The PDK used here is IHP SG13G2 with a modified .lib file: the timing, capacitance and power values were changed, while the .lef, .gds and wire RC files are unchanged. All results below are for the modified .lib, and differ from what the original PDK gives.

<file path="config.mk">
export PLATFORM = ihp-sg13g2
export DESIGN_NAME = mining_job_loader
export DESIGN_NICKNAME = d
export VERILOG_FILES = /design/src/rtl/mining_job_loader.sv
export SDC_FILE = /design/constraint.sdc
export NUM_CORES = 1
export LEC_CHECK = 0
export BUFFER_PORTS_ARGS = -buffer_cell sg13g2_buf_2
export CAP_MARGIN = 0
export CORE_UTILIZATION = 26
export DETAILED_ROUTE_END_ITERATION = 8
export GPL_ROUTABILITY_DRIVEN = 0
export LIB_FILES = /design/modified/sg13g2_stdcell_typ_1p20V_25C.lib
export SLEW_MARGIN = 30
export SYNTH_ARGS = -nofsm -noshare
export SYNTH_HDL_FRONTEND = slang
export SYNTH_SLANG_ARGS = --single-unit
export TNS_END_PERCENT = 20
</file>
<file path="constraint.sdc">
create_clock -name clk -period 4.55 [get_ports clk]
set_input_delay 0.2275 -clock clk [delete_from_list [all_inputs] [get_ports clk]]
set_output_delay 0.2275 -clock clk [all_outputs]
set_load 0.02 [all_outputs]
</file>
<file path="src/rtl/mining_job_loader.sv">
// Job front-end for the nonce-search core: collects header and target bytes,
// runs the core under a cycle timeout and hands back the result over valid/ready.
module mining_job_loader #(
    parameter int unsigned BYTE           = 8,
    parameter int unsigned BLOCK_BYTES    = 12,
    parameter logic [31:0] TIMEOUT_CYCLES = 32'd1000000
) (
    input  logic                        clk,
    input  logic                        reset,
    input  logic [BYTE-1:0]             in_byte,
    input  logic                        in_valid,
    output logic                        in_ready,
    output logic                        miner_reset,
    output logic [BYTE*BLOCK_BYTES-1:0] miner_data,
    output logic [7:0]                  miner_target,
    input  logic                        miner_finished,
    input  logic [31:0]                 miner_nonce,
    output logic                        res_valid,
    input  logic                        res_ready,
    output logic                        res_found,
    output logic [31:0]                 res_nonce,
    output logic [31:0]                 res_cycles,
    output logic                        busy
);
    localparam int CNT_W = $clog2(BLOCK_BYTES + 1);

    typedef enum logic [1:0] {S_LOAD = 2'd0, S_RUN = 2'd1, S_DONE = 2'd2} state_t;

    state_t                      r_state;
    state_t                      w_state_next;
    logic [CNT_W-1:0]            r_byte_cnt;
    logic [31:0]                 r_run_cnt;
    logic                        r_miner_reset;
    logic [BYTE*BLOCK_BYTES-1:0] r_data;
    logic [7:0]                  r_target;
    logic                        r_res_valid;
    logic                        r_res_found;
    logic [31:0]                 r_res_nonce;
    logic [31:0]                 r_res_cycles;

    logic                        w_take;
    logic                        w_take_target;
    logic                        w_timeout;
    logic                        w_res_fire;
    logic [BLOCK_BYTES-1:0]      w_lane_we;

    assign in_ready      = (r_state == S_LOAD);
    assign busy          = (r_state != S_LOAD);
    assign w_take        = in_ready & in_valid;
    assign w_take_target = w_take && (r_byte_cnt == CNT_W'(BLOCK_BYTES));
    assign w_timeout     = (r_run_cnt == TIMEOUT_CYCLES - 32'd1);
    assign w_res_fire    = r_res_valid & res_ready;

    // One write strobe per header lane; lane 0 lands in the most significant byte.
    genvar gi;
    generate
        for (gi = 0; gi < BLOCK_BYTES; gi++) begin : g_lane
            assign w_lane_we[gi] = w_take && (r_byte_cnt == CNT_W'(gi));
        end
    endgenerate

    always_comb begin
        w_state_next = r_state;
        case (r_state)
            S_LOAD:  if (w_take_target) w_state_next = S_RUN;
            S_RUN:   if (miner_finished || w_timeout) w_state_next = S_DONE;
            S_DONE:  if (w_res_fire) w_state_next = S_LOAD;
            default: w_state_next = S_LOAD;
        endcase
    end

    always_ff @(posedge clk) begin
        if (reset) begin
            r_state       <= S_LOAD;
            r_byte_cnt    <= '0;
            r_run_cnt     <= '0;
            r_miner_reset <= 1'b1;
            r_data        <= '0;
            r_target      <= '0;
            r_res_valid   <= 1'b0;
            r_res_found   <= 1'b0;
            r_res_nonce   <= '0;
            r_res_cycles  <= '0;
        end else begin
            r_state <= w_state_next;
            case (r_state)
                S_LOAD: begin
                    for (int i = 0; i < int'(BLOCK_BYTES); i++) begin
                        if (w_lane_we[i]) r_data[(int'(BLOCK_BYTES) - i)*int'(BYTE) - 1 -: BYTE] <= in_byte;
                    end
                    if (w_take_target) begin
                        r_target      <= in_byte[7:0];
                        r_miner_reset <= 1'b0;
                        r_run_cnt     <= '0;
                    end else if (w_take) begin
                        r_byte_cnt <= r_byte_cnt + CNT_W'(1);
                    end
                end
                S_RUN: begin
                    r_run_cnt <= r_run_cnt + 32'd1;
                    // A finish on the timeout cycle still counts as found.
                    if (miner_finished) begin
                        r_res_found   <= 1'b1;
                        r_res_nonce   <= miner_nonce;
                        r_res_cycles  <= r_run_cnt + 32'd1;
                        r_res_valid   <= 1'b1;
                        r_miner_reset <= 1'b1;
                    end else if (w_timeout) begin
                        r_res_found   <= 1'b0;
                        r_res_nonce   <= '0;
                        r_res_cycles  <= TIMEOUT_CYCLES;
                        r_res_valid   <= 1'b1;
                        r_miner_reset <= 1'b1;
                    end
                end
                S_DONE: begin
                    if (w_res_fire) begin
                        r_res_valid <= 1'b0;
                        r_byte_cnt  <= '0;
                    end
                end
                default: ;
            endcase
        end
    end

    assign miner_reset  = r_miner_reset;
    assign miner_data   = r_data;
    assign miner_target = r_target;
    assign res_valid    = r_res_valid;
    assign res_found    = r_res_found;
    assign res_nonce    = r_res_nonce;
    assign res_cycles   = r_res_cycles;
endmodule

</file>
<file path="ihp-sg13g2_excerpts/config.mk">
# Excerpt of ihp-sg13g2/config.mk
# The design's config.mk overrides what is set with ?=.
export DONT_USE_CELLS += \
sg13g2_lgcp_1 \
sg13g2_sighold \
sg13g2_slgcp_1 \
sg13g2_dfrbp_2
export CORE_MARGIN ?= 17.5
export PLACE_DENSITY ?= 0.65
export MIN_ROUTING_LAYER    ?= Metal2
export MAX_ROUTING_LAYER    ?= Metal5
</file>
<file path="ihp-sg13g2_excerpts/tech.lef">
# Excerpt of ihp-sg13g2/lef/sg13g2_tech.lef
LAYER Metal1
  TYPE ROUTING ;
  DIRECTION HORIZONTAL ;
  PITCH 0.42 ;
  WIDTH 0.16 ;
END Metal1
LAYER Metal2
  TYPE ROUTING ;
  DIRECTION VERTICAL ;
  PITCH 0.48 ;
  WIDTH 0.20 ;
END Metal2
LAYER Metal3
  TYPE ROUTING ;
  DIRECTION HORIZONTAL ;
  PITCH 0.42 ;
  WIDTH 0.20 ;
END Metal3
LAYER Metal4
  TYPE ROUTING ;
  DIRECTION VERTICAL ;
  PITCH 0.48 ;
  WIDTH 0.20 ;
END Metal4
LAYER Metal5
  TYPE ROUTING ;
  DIRECTION HORIZONTAL ;
  PITCH 0.42 ;
  WIDTH 0.20 ;
END Metal5
# Excerpt of ihp-sg13g2/lef/sg13g2_stdcell.lef
SITE CoreSite
  CLASS CORE ;
  SIZE 0.48 BY 3.78 ;
END CoreSite
</file>
<file path="ihp-sg13g2_excerpts/setRC.tcl">
# Excerpt of ihp-sg13g2/setRC.tcl
# Resistance in kohm and capacitance in pF, per um of wire. Final timing uses extracted values instead.
set_layer_rc -layer Metal2 -resistance 2.53519E-03 -capacitance 1.69121E-04
set_layer_rc -layer Metal3 -resistance 1.54329E-03 -capacitance 1.82832E-04
set_layer_rc -layer Metal4 -resistance 6.31424E-04 -capacitance 1.66454E-04
set_layer_rc -layer Metal5 -resistance 6.84051E-04 -capacitance 8.57431E-05
set_wire_rc -signal -resistance 2.07259E-03 -capacitance 1.73072E-04
set_wire_rc -clock -resistance 2.48603E-03 -capacitance 1.44812E-04
</file>
<file path="ihp-sg13g2_excerpts/modified/cells.lib">
/* modified .lib (not the original values) */
/* Excerpt of the modified library that the flow read. Cells: for some kinds of gate, the type with
   the most total area after synthesis of the first run. Some cells of the worst setup path after
   synthesis of the first run are included. Some of that path's arcs have their delay table, with
   only the index points near the path's slews and loads. Where several tables fit an arc's edges,
   the slowest sets its delay; tables that set no delay on this path are left out. The other tables
   are samples, cut to their first index points. Everything else is left out. */
/* /design/modified/sg13g2_stdcell_typ_1p20V_25C.lib (modified) */
library (sg13g2_stdcell_typ_1p20V_25C) {
  delay_model : table_lookup;
  capacitive_load_unit (1,pf);
  leakage_power_unit : "1pW";
  time_unit : "1ns";
  voltage_unit : "1V";
  nom_voltage : 1.2;
  power_lut_template (POWER_7x7ds1) {
    variable_1 : input_transition_time;
    variable_2 : total_output_net_capacitance;
  }
  lu_table_template (TIMING_DELAY_7x7ds1) {
    variable_1 : input_net_transition;
    variable_2 : total_output_net_capacitance;
  }
  power_lut_template (passive_POWER_7x1ds1) {
    variable_1 : input_transition_time;
  }
  cell (sg13g2_a21o_1) {
    area : 12.7008;
    pin (X) {
      direction : "output";
      function : "((A1*A2)+B1)";
      timing () {
        related_pin : "B1";
        timing_sense : positive_unate;
        timing_type : combinational;
        when : "(A1 * !A2)";
        cell_fall (TIMING_DELAY_7x7ds1) {
          index_1 ("0.0186, 0.0966");
          index_2 ("0.001, 0.0234, 0.039");
          values ( \
            "0.105464, 0.181061, 0.22312", \
            "0.143383, 0.219416, 0.261847" \
          );
        }
      }
    }
    pin (A1) {
      direction : "input";
      capacitance : 0.00209254;
    }
    pin (A2) {
      direction : "input";
      capacitance : 0.00216165;
    }
    pin (B1) {
      direction : "input";
      capacitance : 0.00202636;
    }
  }
  cell (sg13g2_a21oi_1) {
    area : 9.072;
    cell_leakage_power : 40.0669;
    pin (Y) {
      direction : "output";
      function : "!((A1*A2)+B1)";
      internal_power () {
        related_pin : "B1";
        rise_power (POWER_7x7ds1) {
          index_1 ("0.0186, 0.0966, 0.174");
          index_2 ("0.001, 0.0234, 0.039");
          values ( \
            "0.00242526, 0.00290915, 0.00286451", \
            "0.00236097, 0.00264001, 0.00269195", \
            "0.00252751, 0.00255723, 0.00262158" \
          );
        }
      }
    }
    pin (A1) {
      direction : "input";
      capacitance : 0.00232072;
    }
    pin (A2) {
      direction : "input";
      capacitance : 0.00234811;
    }
    pin (B1) {
      direction : "input";
      capacitance : 0.00221628;
    }
  }
  cell (sg13g2_and2_1) {
    area : 9.072;
    cell_leakage_power : 50.9157;
    pin (X) {
      direction : "output";
      function : "(A*B)";
      timing () {
        related_pin : "A";
        timing_sense : positive_unate;
        timing_type : combinational;
        cell_rise (TIMING_DELAY_7x7ds1) {
          index_1 ("0.0186, 0.0966, 0.174");
          index_2 ("0.001, 0.0234, 0.039");
          values ( \
            "0.0722643, 0.147239, 0.194876", \
            "0.107351, 0.183387, 0.23094", \
            "0.130376, 0.207313, 0.255112" \
          );
        }
      }
    }
    pin (A) {
      direction : "input";
      capacitance : 0.00251713;
    }
    pin (B) {
      direction : "input";
      capacitance : 0.00251076;
    }
  }
  cell (sg13g2_buf_1) {
    area : 7.2576;
    cell_leakage_power : 61.7775;
    pin (X) {
      direction : "output";
      function : "A";
    }
    pin (A) {
      direction : "input";
      capacitance : 0.00187861;
    }
  }
  cell (sg13g2_buf_4) {
    area : 14.5152;
    pin (X) {
      direction : "output";
      function : "A";
      timing () {
        related_pin : "A";
        timing_sense : positive_unate;
        timing_type : combinational;
        cell_fall (TIMING_DELAY_7x7ds1) {
          index_1 ("0.0186, 0.0966");
          index_2 ("0.001, 0.0936, 0.156");
          values ( \
            "0.0768069, 0.155775, 0.199333", \
            "0.122809, 0.203018, 0.246769" \
          );
        }
      }
    }
    pin (A) {
      direction : "input";
      capacitance : 0.00307278;
    }
  }
  cell (sg13g2_dfrbpq_1) {
    area : 48.9888;
    cell_leakage_power : 199.101;
    pin (Q) {
      direction : "output";
      function : "IQ";
      timing () {
        related_pin : "CLK";
        timing_sense : non_unate;
        timing_type : rising_edge;
        cell_rise (TIMING_DELAY_7x7ds1) {
          index_1 ("0.0186, 0.0966");
          index_2 ("0.001, 0.0234");
          values ( \
            "0.179759, 0.254789", \
            "0.222965, 0.298657" \
          );
        }
      }
    }
    pin (CLK) {
      direction : "input";
      capacitance : 0.00324053;
      internal_power () {
        rise_power (passive_POWER_7x1ds1) {
          index_1 ("0.0186, 0.0966, 0.174");
          values ( \
            "0.0100526, 0.00970106, 0.00972508" \
          );
        }
      }
    }
    pin (D) {
      direction : "input";
      capacitance : 0.00166096;
    }
    pin (RESET_B) {
      direction : "input";
      capacitance : 0.00595139;
    }
    ff (IQ,IQN) {
      clear : "RESET_B'";
      clocked_on : "CLK";
      next_state : "D";
    }
  }
  cell (sg13g2_inv_1) {
    area : 5.4432;
    cell_leakage_power : 34.0217;
    pin (Y) {
      direction : "output";
      function : "!(A)";
      timing () {
        related_pin : "A";
        timing_sense : negative_unate;
        timing_type : combinational;
        cell_rise (TIMING_DELAY_7x7ds1) {
          index_1 ("0.0186, 0.0966, 0.174");
          index_2 ("0.001, 0.0234, 0.039");
          values ( \
            "0.024472, 0.101027, 0.152483", \
            "0.0474017, 0.151581, 0.205087", \
            "0.0588566, 0.191626, 0.251372" \
          );
        }
      }
    }
    pin (A) {
      direction : "input";
      capacitance : 0.00229396;
    }
  }
  cell (sg13g2_mux2_1) {
    area : 18.144;
    cell_leakage_power : 162.584;
    pin (X) {
      direction : "output";
      function : "(!S*A0)+(S*A1)";
      timing () {
        related_pin : "S";
        timing_sense : negative_unate;
        timing_type : combinational;
        when : "(A0 * !A1)";
        cell_fall (TIMING_DELAY_7x7ds1) {
          index_1 ("0.0186, 0.0966, 0.174");
          index_2 ("0.001, 0.0234, 0.039");
          values ( \
            "0.169101, 0.249714, 0.293789", \
            "0.20983, 0.290356, 0.33458", \
            "0.235785, 0.316167, 0.360572" \
          );
        }
      }
    }
    pin (A0) {
      direction : "input";
      capacitance : 0.00328105;
    }
    pin (A1) {
      direction : "input";
      capacitance : 0.00340384;
    }
    pin (S) {
      direction : "input";
      capacitance : 0.00595937;
    }
  }
  cell (sg13g2_nand2_1) {
    area : 7.2576;
    cell_leakage_power : 28.436;
    pin (Y) {
      direction : "output";
      function : "!(A*B)";
      internal_power () {
        related_pin : "B";
        rise_power (POWER_7x7ds1) {
          index_1 ("0.0186, 0.0966");
          index_2 ("0.001, 0.0234, 0.039");
          values ( \
            "0.00182224, 0.00196007, 0.00193701", \
            "0.00167973, 0.0018329, 0.00183776" \
          );
        }
      }
    }
    pin (A) {
      direction : "input";
      capacitance : 0.00277049;
    }
    pin (B) {
      direction : "input";
      capacitance : 0.002859;
    }
  }
  cell (sg13g2_nand4_1) {
    area : 10.8864;
    pin (Y) {
      direction : "output";
      function : "!(A*B*C*D)";
      timing () {
        related_pin : "D";
        timing_sense : negative_unate;
        timing_type : combinational;
        cell_fall (TIMING_DELAY_7x7ds1) {
          index_1 ("0.0186, 0.0966");
          index_2 ("0.001, 0.0234");
          values ( \
            "0.0829563, 0.26089", \
            "0.108794, 0.289985" \
          );
        }
      }
    }
    pin (A) {
      direction : "input";
      capacitance : 0.00275619;
    }
    pin (B) {
      direction : "input";
      capacitance : 0.00288993;
    }
    pin (C) {
      direction : "input";
      capacitance : 0.00290791;
    }
    pin (D) {
      direction : "input";
      capacitance : 0.00287937;
    }
  }
  cell (sg13g2_nor2_1) {
    area : 7.2576;
    cell_leakage_power : 35.6571;
    pin (Y) {
      direction : "output";
      function : "!(A+B)";
    }
    pin (A) {
      direction : "input";
      capacitance : 0.00273661;
    }
    pin (B) {
      direction : "input";
      capacitance : 0.00262715;
    }
  }
  cell (sg13g2_nor3_2) {
    area : 16.3296;
    pin (Y) {
      direction : "output";
      function : "!(A+B+C)";
      timing () {
        related_pin : "A";
        timing_sense : negative_unate;
        timing_type : combinational;
        cell_rise (TIMING_DELAY_7x7ds1) {
          index_1 ("0.0186, 0.0966, 0.174");
          index_2 ("0.001, 0.0468");
          values ( \
            "0.0914647, 0.359612", \
            "0.124306, 0.395451", \
            "0.143805, 0.423926" \
          );
        }
      }
    }
    pin (A) {
      direction : "input";
      capacitance : 0.00518372;
    }
    pin (B) {
      direction : "input";
      capacitance : 0.00517662;
    }
    pin (C) {
      direction : "input";
      capacitance : 0.00501466;
    }
  }
  cell (sg13g2_o21ai_1) {
    area : 9.072;
    cell_leakage_power : 72.1848;
    pin (Y) {
      direction : "output";
      function : "!((A1+A2)*B1)";
      timing () {
        related_pin : "A1";
        timing_sense : negative_unate;
        timing_type : combinational;
        cell_rise (TIMING_DELAY_7x7ds1) {
          index_1 ("0.0186, 0.0966, 0.174");
          index_2 ("0.001, 0.0234, 0.039");
          values ( \
            "0.0501311, 0.16772, 0.248238", \
            "0.0715112, 0.192024, 0.272754", \
            "0.085413, 0.212824, 0.293849" \
          );
        }
      }
    }
    pin (A1) {
      direction : "input";
      capacitance : 0.00266352;
    }
    pin (A2) {
      direction : "input";
      capacitance : 0.00263907;
    }
    pin (B1) {
      direction : "input";
      capacitance : 0.00253561;
    }
  }
  cell (sg13g2_or3_1) {
    area : 12.7008;
    cell_leakage_power : 93.8807;
    pin (X) {
      direction : "output";
      function : "(A+B+C)";
    }
    pin (A) {
      direction : "input";
      capacitance : 0.00300931;
    }
    pin (B) {
      direction : "input";
      capacitance : 0.00293205;
    }
    pin (C) {
      direction : "input";
      capacitance : 0.00278757;
    }
  }
  cell (sg13g2_or4_1) {
    area : 14.5152;
    pin (X) {
      direction : "output";
      function : "(A+B+C+D)";
      timing () {
        related_pin : "A";
        timing_sense : positive_unate;
        timing_type : combinational;
        cell_fall (TIMING_DELAY_7x7ds1) {
          index_1 ("0.0186, 0.0966");
          index_2 ("0.001, 0.0234");
          values ( \
            "0.163966, 0.240497", \
            "0.187009, 0.263521" \
          );
        }
      }
    }
    pin (A) {
      direction : "input";
      capacitance : 0.00300191;
    }
    pin (B) {
      direction : "input";
      capacitance : 0.00289669;
    }
    pin (C) {
      direction : "input";
      capacitance : 0.00285869;
    }
    pin (D) {
      direction : "input";
      capacitance : 0.00276346;
    }
  }
  cell (sg13g2_tiehi) {
    area : 7.2576;
    cell_leakage_power : 38.9043;
    pin (L_HI) {
      direction : "output";
      function : "1";
    }
  }
  cell (sg13g2_xnor2_1) {
    area : 14.5152;
    cell_leakage_power : 72.0638;
    pin (Y) {
      direction : "output";
      function : "!(A^B)";
      timing () {
        related_pin : "A";
        timing_sense : non_unate;
        timing_type : combinational;
        cell_rise (TIMING_DELAY_7x7ds1) {
          index_1 ("0.0186, 0.0966");
          index_2 ("0.001, 0.0234");
          values ( \
            "0.0407971, 0.139811", \
            "0.0614534, 0.163937" \
          );
        }
      }
    }
    pin (A) {
      direction : "input";
      capacitance : 0.00573423;
    }
    pin (B) {
      direction : "input";
      capacitance : 0.00519008;
    }
  }
}
</file>
# results with the modified .lib
# Yosys cells after proc, flatten, opt, wreduce, memory -nomap -nowiden
# Index checks and enable logic that the tools add are counted.
# word_totals
ff_bits	209
output_inout_bits	173
in_bits	45
# classes
n_mux	22
bitwise	2
reduce_logical	40
n_eq_ne	21
add_sub_neg	2
# op_table
op	n
$mux 32	5
$pmux 32 s2	1
$add 32x1->32 const B	1
$eq 32x20->1 const B	1
$reduce_and 2->1	15
$eq 4x4->1 const B	5
$eq 4x3->1 const B	4
$logic_and 1x1->1	13
$mux 4	3
$reduce_bool 2->1	5
$reduce_and 3->1	3
$eq 4x2->1 const B	2
$pmux 4 s2	1
$mux 1	6
$mux 2	3
$ne 2x2->1 const B	3
$pmux 2 s3	1
$add 4x1->4 const B	1
$eq 4x1->1 const B	1
$logic_not 4->1	1
$ne 2x1->1 const B	2
$pmux 1 s2	2
$reduce_and 4->1	1
$ne 3x3->1 const B	1
other kinds (5)	6

# Logic depth before layout (Yosys ltp)
# Gate-level depths: netlist of the first run.
# depth
depth_word	5
depth_mapped	9
ltp_nobuf	6

# Worst setup path after synthesis of the first run
# No wires, ideal clock.
# synth_timing
path_type	flip-flop to flip-flop
from	reg r_run_cnt[3]
to	reg r_res_cycles[30], in the netlist res_cycles[30]
path_stages_with_launch	9
path_slack_ps	3063
synth_period_minus_slack_ps	1487
required_time_ps	4411
setup_time_ps	139
arrival_time_ps	1348
path_cell_list	dfrbpq_1 buf_8 nand4_1 buf_4 or4_1 buf_4 nor3_2 mux2_1 a21o_1
# synth_between
elab_chain_len	3
elab_cells_between_ends	5
cone_classes	1 x add/sub; 1 x eq/ne; 1 x mux; 2 x reduce/logical
# synth_lines
element	line	source
start, declared	32	logic [31:0] r_run_cnt;
start signal, assigned	100	r_run_cnt <= r_run_cnt + 32'd1;
parallel branches: the longest is 3 deep, another holds $add 32x1->32	-	
end signal, assigned	105	r_res_cycles <= r_run_cnt + 32'd1;
end, declared	39	logic [31:0] r_res_cycles;
# Parallel ways; which one is timed is not known.
# A chain may end at the register's enable or synchronous reset.

# Worst setup path after layout of the first run
# layout_timing
from	reg r_run_cnt[0]
to	reg r_res_cycles[19], in the netlist res_cycles[19]
# The elaborated chain is that of the path after synthesis.

# Use of the excerpt's cells after synthesis of the first run
# synth_cells_by_type
lib_cell	n	total_area_um2
dfrbpq_1	209	10238.7
nand2_1	224	1625.7
a21oi_1	132	1197.5
o21ai_1	95	861.8
buf_1	56	406.4
a21o_1	25	317.5
inv_1	55	299.4
buf_4	20	290.3
and2_1	25	226.8
mux2_1	12	217.7
nand4_1	19	206.8
xnor2_1	14	203.2
nor2_1	25	181.4
or3_1	9	114.3
nor3_2	4	65.3
or4_1	4	58.1
tiehi	1	7.3
other types (18)	194	2200.7
total	1123	18719.0

# Cell delays on the worst setup path before layout of the first run
# No wires, ideal clock.
# synth_launch
path_type	flip-flop to flip-flop
launch_clock_arrival_ns	0.0000
# synth_arcs
lib_cell	arc	edge_in_out	input_slew_ns	fanout	load_cap_pF	arc_delay_ns
dfrbpq_1	CLK -> Q	rise -> rise	0.0000	1	0.0072	0.1903
buf_8	A -> X	rise -> rise	0.0472	5	0.0171	0.0936
nand4_1	D -> Y	rise -> fall	0.0288	1	0.0029	0.1018
buf_4	A -> X	fall -> fall	0.0734	8	0.0273	0.1318
or4_1	A -> X	fall -> fall	0.0456	2	0.0082	0.1965
buf_4	A -> X	fall -> fall	0.0516	10	0.0298	0.1210
nor3_2	A -> Y	fall -> rise	0.0470	3	0.0112	0.1632
mux2_1	S -> X	rise -> fall	0.1509	1	0.0020	0.2315
a21o_1	B1 -> X	fall -> fall	0.0401	1	0.0017	0.1182
# synth_capture
arrival_time_ns	1.3478
required_time_ns	4.4113
path_slack_ns	3.0634

# results with the modified .lib
==> metrics.txt, run 1 <==
status=finished, final reports clean; syn avg cell area=16.7 µm²; post-synth top area share=54.7%; layout cell share with drive strength beyond 1=17.3%; initial antenna violation count=0; first-pass GRT wire length=66.8 mm; grt peak-use layer=Metal2; remaining antenna violation count=0; area grow syn2layout=24.9%; RSZ-0062 raised after global routing=false; mapped cell area=18700 µm²; Layout Cells excl Fill=1570; commonest non-fill, non-tap cell in the layout=nand2_1; Metal2 wire length=23.2 mm; Initial Utilization=26.4%; GRT Total Usage=6.17%; Metal4 WL=1.31 mm; Metal3 wire length=19.9 mm; io pins=218; end of the critical path=res_cycles[19]; final count of negative-setup-slack endpoints=0; Tcrit/Tclk final=46.7%; Worst VDD drop=0.0145 V; Yosys warnings=1; setup_tns=0 ns; Final Util=33.0%; Placement Rows=70; post-DR wirelength/cell=28.3 µm; Skew-Pair Late Insertion Delay=0.38 ns; core area=70900 µm²; total stage count of the critical path=6; n_taps=0; Bufs on Longest Clock Path=3; CP startpoint kind=flip-flop; HPWL after DPL=34.3 mm; Die Y=303 µm; P_leak=2000 nW; root buf cell=buf_8; crit path cell chain=buf_1, nand4_1, nor3_1, nand4_1, xnor2_1, a221oi_1; hold_buf cts=28; CP top delay family=simple AND/OR/NAND/NOR gates; worst setup path startpoint=r_run_cnt[0]; largest net degree at the start of global routing=9; HP Class=in2reg; PwrDens=152 nW/µm²; Metal4 Track Usage GR=0.309%; Worst Tran Pin Value=0.711 ns; routed vias/inst=5.58; Critical Path Max Stage Delay=0.55 ns; vias in the first global route=8848; antenna cells=0; Max H-tree Level=2; PortBufs=217; DR pass1 iterations=5; Bufs and invs on worst path=1; Critical R2R Capture=res_cycles[19]; fin. max-slew vios=0; fmax=0.470 GHz; Critical-path top delay cell=nor3_1; DRC violation total after the first TritonRoute iteration=511; Synth area leaders=dfrbpq_1 (55%), nand2_1 (8.7%), a21oi_1 (6.4%); Synth cell types=35; register area share after synthesis=54.7%; commonest non-fill, non-tap cells in the layout=nand2_1 (224), buf_2 (217), dfrbpq_1 (209), tiehi (209), a21oi_1 (132); max_cap viols=0; WS Path Type=reg2reg; GR Util Metal3=9.84%; nets@finish=1614; die area=92000 µm²; biggest area consumer among synthesized cells=dfrbpq_1; Synth Flop Type=dfrbpq_1; GRT overflow=0; placed cells=1507; max-fanout violation count=0; Clock Sinks=209; crit-path most repeated cell=nand4_1; Worst EP arrival=2.33 ns; Reg2Reg Setup Slack=2.42 ns; Worst R2R Path Depth=6; die width=303 µm; DRC=0; clock transition at the registers of the reported paths=0.04 ns; Worst Path Max Fanout=8; Tmin final=2.13 ns; Global Route Metal2 Usage=15.1%; Hold Fails Final Rpt=0; vias=8759; critical path required time=4.76 ns; Worst slew margin=71.7%; Yosys reg bits=209; final wirelength=44.4 mm; Worst Skew=0.0196 ns; CTS tree=done; cts bufs inserted=32; Setup crit end kind=flip-flop; Setup Buffers After CTS=0; RR Startpoint=r_run_cnt[0]; Cells after Synth=1123; CTS resizes=0
==> through the flow <==
stage,setup slack (ns),cell area [µm²],hold WS (ns),total power (W)
2_1_floorplan,3.06,20200,0.317,0.00236
3_3_place_gp,2.39,21500,0.297,0.00240
3_5_place_dp,2.34,21500,0.297,0.00240
4_1_cts,2.32,23400,0.00153,0.00357
5_1_grt,2.09,23400,0.00494,0.00366
6_report,2.42,23400,0.0343,0.00355
==> cell type report <==
class,instances,area (µm²)
inverters,55,299
tie cells,209,1520
flip-flops and latches,209,10200
clock inverters,1,18.1
repair buffers,324,3000
multi-input cells,738,6900
clock buffers,34,1400
fillers,4622,47500
==> tightest hold or removal path, delay by kind of cell <==
family                 cells  cell delay, ns
buffers and inverters      1            0.07
and+or+nand+nor            1            0.03
AOI/OAI and AO/OA          1            0.03
==> per-layer routing <==
metal / vias up / share of wire [%]
Metal5: - / 0
Metal4: 0 / 2.9
Metal3: 169 / 45
Metal2: 3993 / 52
Metal1: 4597 / -
==> how the worst min path moves through the flow <==
stage	endpoint	slack (ns)	cells after the start	startpoint
3_3_place_gp	res_cycles[13]	0.30	2	res_cycles[13]
4_1_cts	res_nonce[23]	0.002	3	miner_nonce[23]
5_1_grt	res_nonce[9]	0.005	3	miner_nonce[9]
3_5_place_dp	res_cycles[13]	0.30	2	res_cycles[13]
2_1_floorplan	res_nonce[0]	0.32	2	miner_nonce[0]
6_report	res_nonce[23]	0.03	3	miner_nonce[23]
==> cells in the mapped netlist, types with 16 or more instances <==
master and number:
a21o_1 25, a21oi_1 132, and2_1 25, buf_1 56, buf_2 32, buf_4 20
dfrbpq_1 209, inv_1 55, nand2_1 224, nand2b_1 16, nand3_1 50, nand4_1 19
nor2_1 25, nor4_1 16, o21ai_1 95
==> report_power, final <==
group / internal, W / switching (W)
registers: 0.00227 / 0.00000466
logic: 0.0000286 / 0.0000858
clock network: 0.000598 / 0.000560
total: 0.00290 / 0.000651
==> state kept, by name, indices dropped and copies added, names as in the netlist <==
signal and count:
res_cycles 32, res_found 1, r_state 2, miner_reset 1
miner_data 96, miner_target 8, r_run_cnt 32, res_nonce 32
r_byte_cnt 4, res_valid 1
==> logic make-up (layout without fill, tap and decap cells) <==
group	count (synthesis)	after routing	synth area share [%]
simple gates	440	440	20.5
compound gates	265	265	13.6
flops	209	209	54.7
buf+inv	175	414	8.38
xor+xnor	21	21	1.63
mux	12	12	1.16
other cells	1	209	0.0388
(Power assumes the default switching activity.)
==> run 2, diff against run 1 <==
Clock period 4.55 ns to 2.2 ns, I/O delays scaled along.
# results with the modified .lib
==> metrics.txt, run 2 (synthesized netlist as in run 1, its figures left out) <==
root buf cell=buf_8; Worst EP arrival=2.08 ns; GRT Total Usage=6.43%; Skew-Pair Late Insertion Delay=0.38 ns; Non-Filler Cell Area, Final=23600 µm²; die area=92000 µm²; critical path required time=2.44 ns; area grow syn2layout=25.9%; Hold Fails Final Rpt=0; Die Y=303 µm; clock transition at the registers of the reported paths=0.04 ns; PortBufs=217; Tmin final=1.83 ns; fmax=0.546 GHz; routed vias/inst=5.69; Placement Rows=70; Setup crit end kind=flip-flop; Worst Skew=0.0126 ns; Max H-tree Level=2; Tcrit/Tclk final=83.2%; Initial Utilization=26.4%; commonest non-fill, non-tap cells in the layout=nand2_1 (224), buf_2 (218), dfrbpq_1 (209), tiehi (209), a21oi_1 (132); setup_tns=0 ns; initial antenna violation count=0; die width=303 µm; Worst Path Max Fanout=8; post-DR wirelength/cell=29.3 µm; first-pass GRT wire length=69.4 mm; largest net degree at the start of global routing=9; crit path cell chain=nor2b_1, nand4_1, or4_1, and2_1, buf_1, a21o_1; vias=9028; antenna cells=0; io pins=218; WS Path Type=reg2reg; max_cap viols=0; GRT overflow=0; final count of negative-setup-slack endpoints=0; PwrDens=313 nW/µm²; Placed Area=21600 µm²; area of the multi-input gates=6910 µm²; vias in the first global route=9180; fin. max-slew vios=0; Worst slew margin=76.9%; n_taps=0; layout cell share with drive strength beyond 1=17.3%; DRC violation total after the first TritonRoute iteration=445; final wirelength=46.5 mm; register area=10200 µm²; HP Class=in2reg; status=finished, final reports clean; Clock Sinks=209; Bufs and invs on worst path=1; Critical Path Max Stage Delay=0.40 ns; Worst Tran Pin Value=0.580 ns; DRC=0; fillers=4603; CTS tree=done; Worst VDD drop=0.0145 V; CP startpoint kind=flip-flop; DR pass1 iterations=5; Bufs on Longest Clock Path=3; max-fanout violation count=0; number of flip-flops in the largest register=96; core area=70900 µm²; cts bufs inserted=32; nets@finish=1631; Critical-path top delay cell=nor2b_1; commonest non-fill, non-tap cell in the layout=nand2_1; HPWL after DPL=35.2 mm; P_leak=2000 nW; remaining antenna violation count=0; CP top delay family=simple AND/OR/NAND/NOR gates; RSZ-0062 raised after global routing=false
-- run 2: final cells by class --
cell class	count	share of cell area, %
Inverter	55	1.27
Clock buffer	34	5.95
Multi-Input combinational cell	738	29.3
Clock inverter	1	0.0770
Tie cell	209	6.44
Sequential cell	209	43.4
Timing Repair Buffer	341	13.5
-- run 2: per-layer routing --
| metal | vias up | global-route usage (%) | wire length, µm |
|---|---|---|---|
| Metal1 | 4639 | - | - |
| Metal2 | 4224 | 15.7 | 24600 |
| Metal3 | 165 | 10.5 | 21000 |
| Metal4 | 0 | 0.0691 | 938 |
| Metal5 | - | 0 | 0 |
-- run 2: worst reg2reg max path, stage by stage (launching register included) --
cell	delay (ns)
dfrbpq_1	0.29
nor2b_1	0.40
nand4_1	0.22
or4_1	0.22
and2_1	0.20
buf_1	0.20
a21o_1	0.17
-- run 2: through the flow --
stage               worst slack, ns  total power [W]  hold WS, ns  cells  util, %
floorplan                     0.713          0.00488        0.200   1331        -
global placement              0.222          0.00497        0.280   1518     30.5
detailed placement            0.104          0.00497        0.281   1518     30.5
CTS                           0.153          0.00742      0.00584   1587     33.2
global route                  0.155          0.00761       0.0107   1587     33.3
finish                        0.369          0.00737       0.0386   1587     33.3
-- run 2: final timing paths --
path | endpoint | cells after the start | slack, ns | from
worst max-delay path | res_cycles[29] | 6 | 0.37 | r_state[0]
worst min-delay path | miner_data[4] | 3 | 0.04 | in_byte[4]
worst max register to register | res_cycles[29] | 6 | 0.37 | r_state[0]
worst min register to register | res_cycles[13] | 2 | 0.31 | res_cycles[13]
-- run 2: power by group --
group          internal, W  switching, W
clock              0.00124       0.00118
sequential         0.00470     0.0000103
combinational    0.0000632      0.000182
-- run 2: timing repair --
action                     CTS  global route
hold endpoints to repair    35             0
gates resized for setup      0             1
hold buffers                34             0
setup buffers                0             0
setup endpoints to repair    0            10
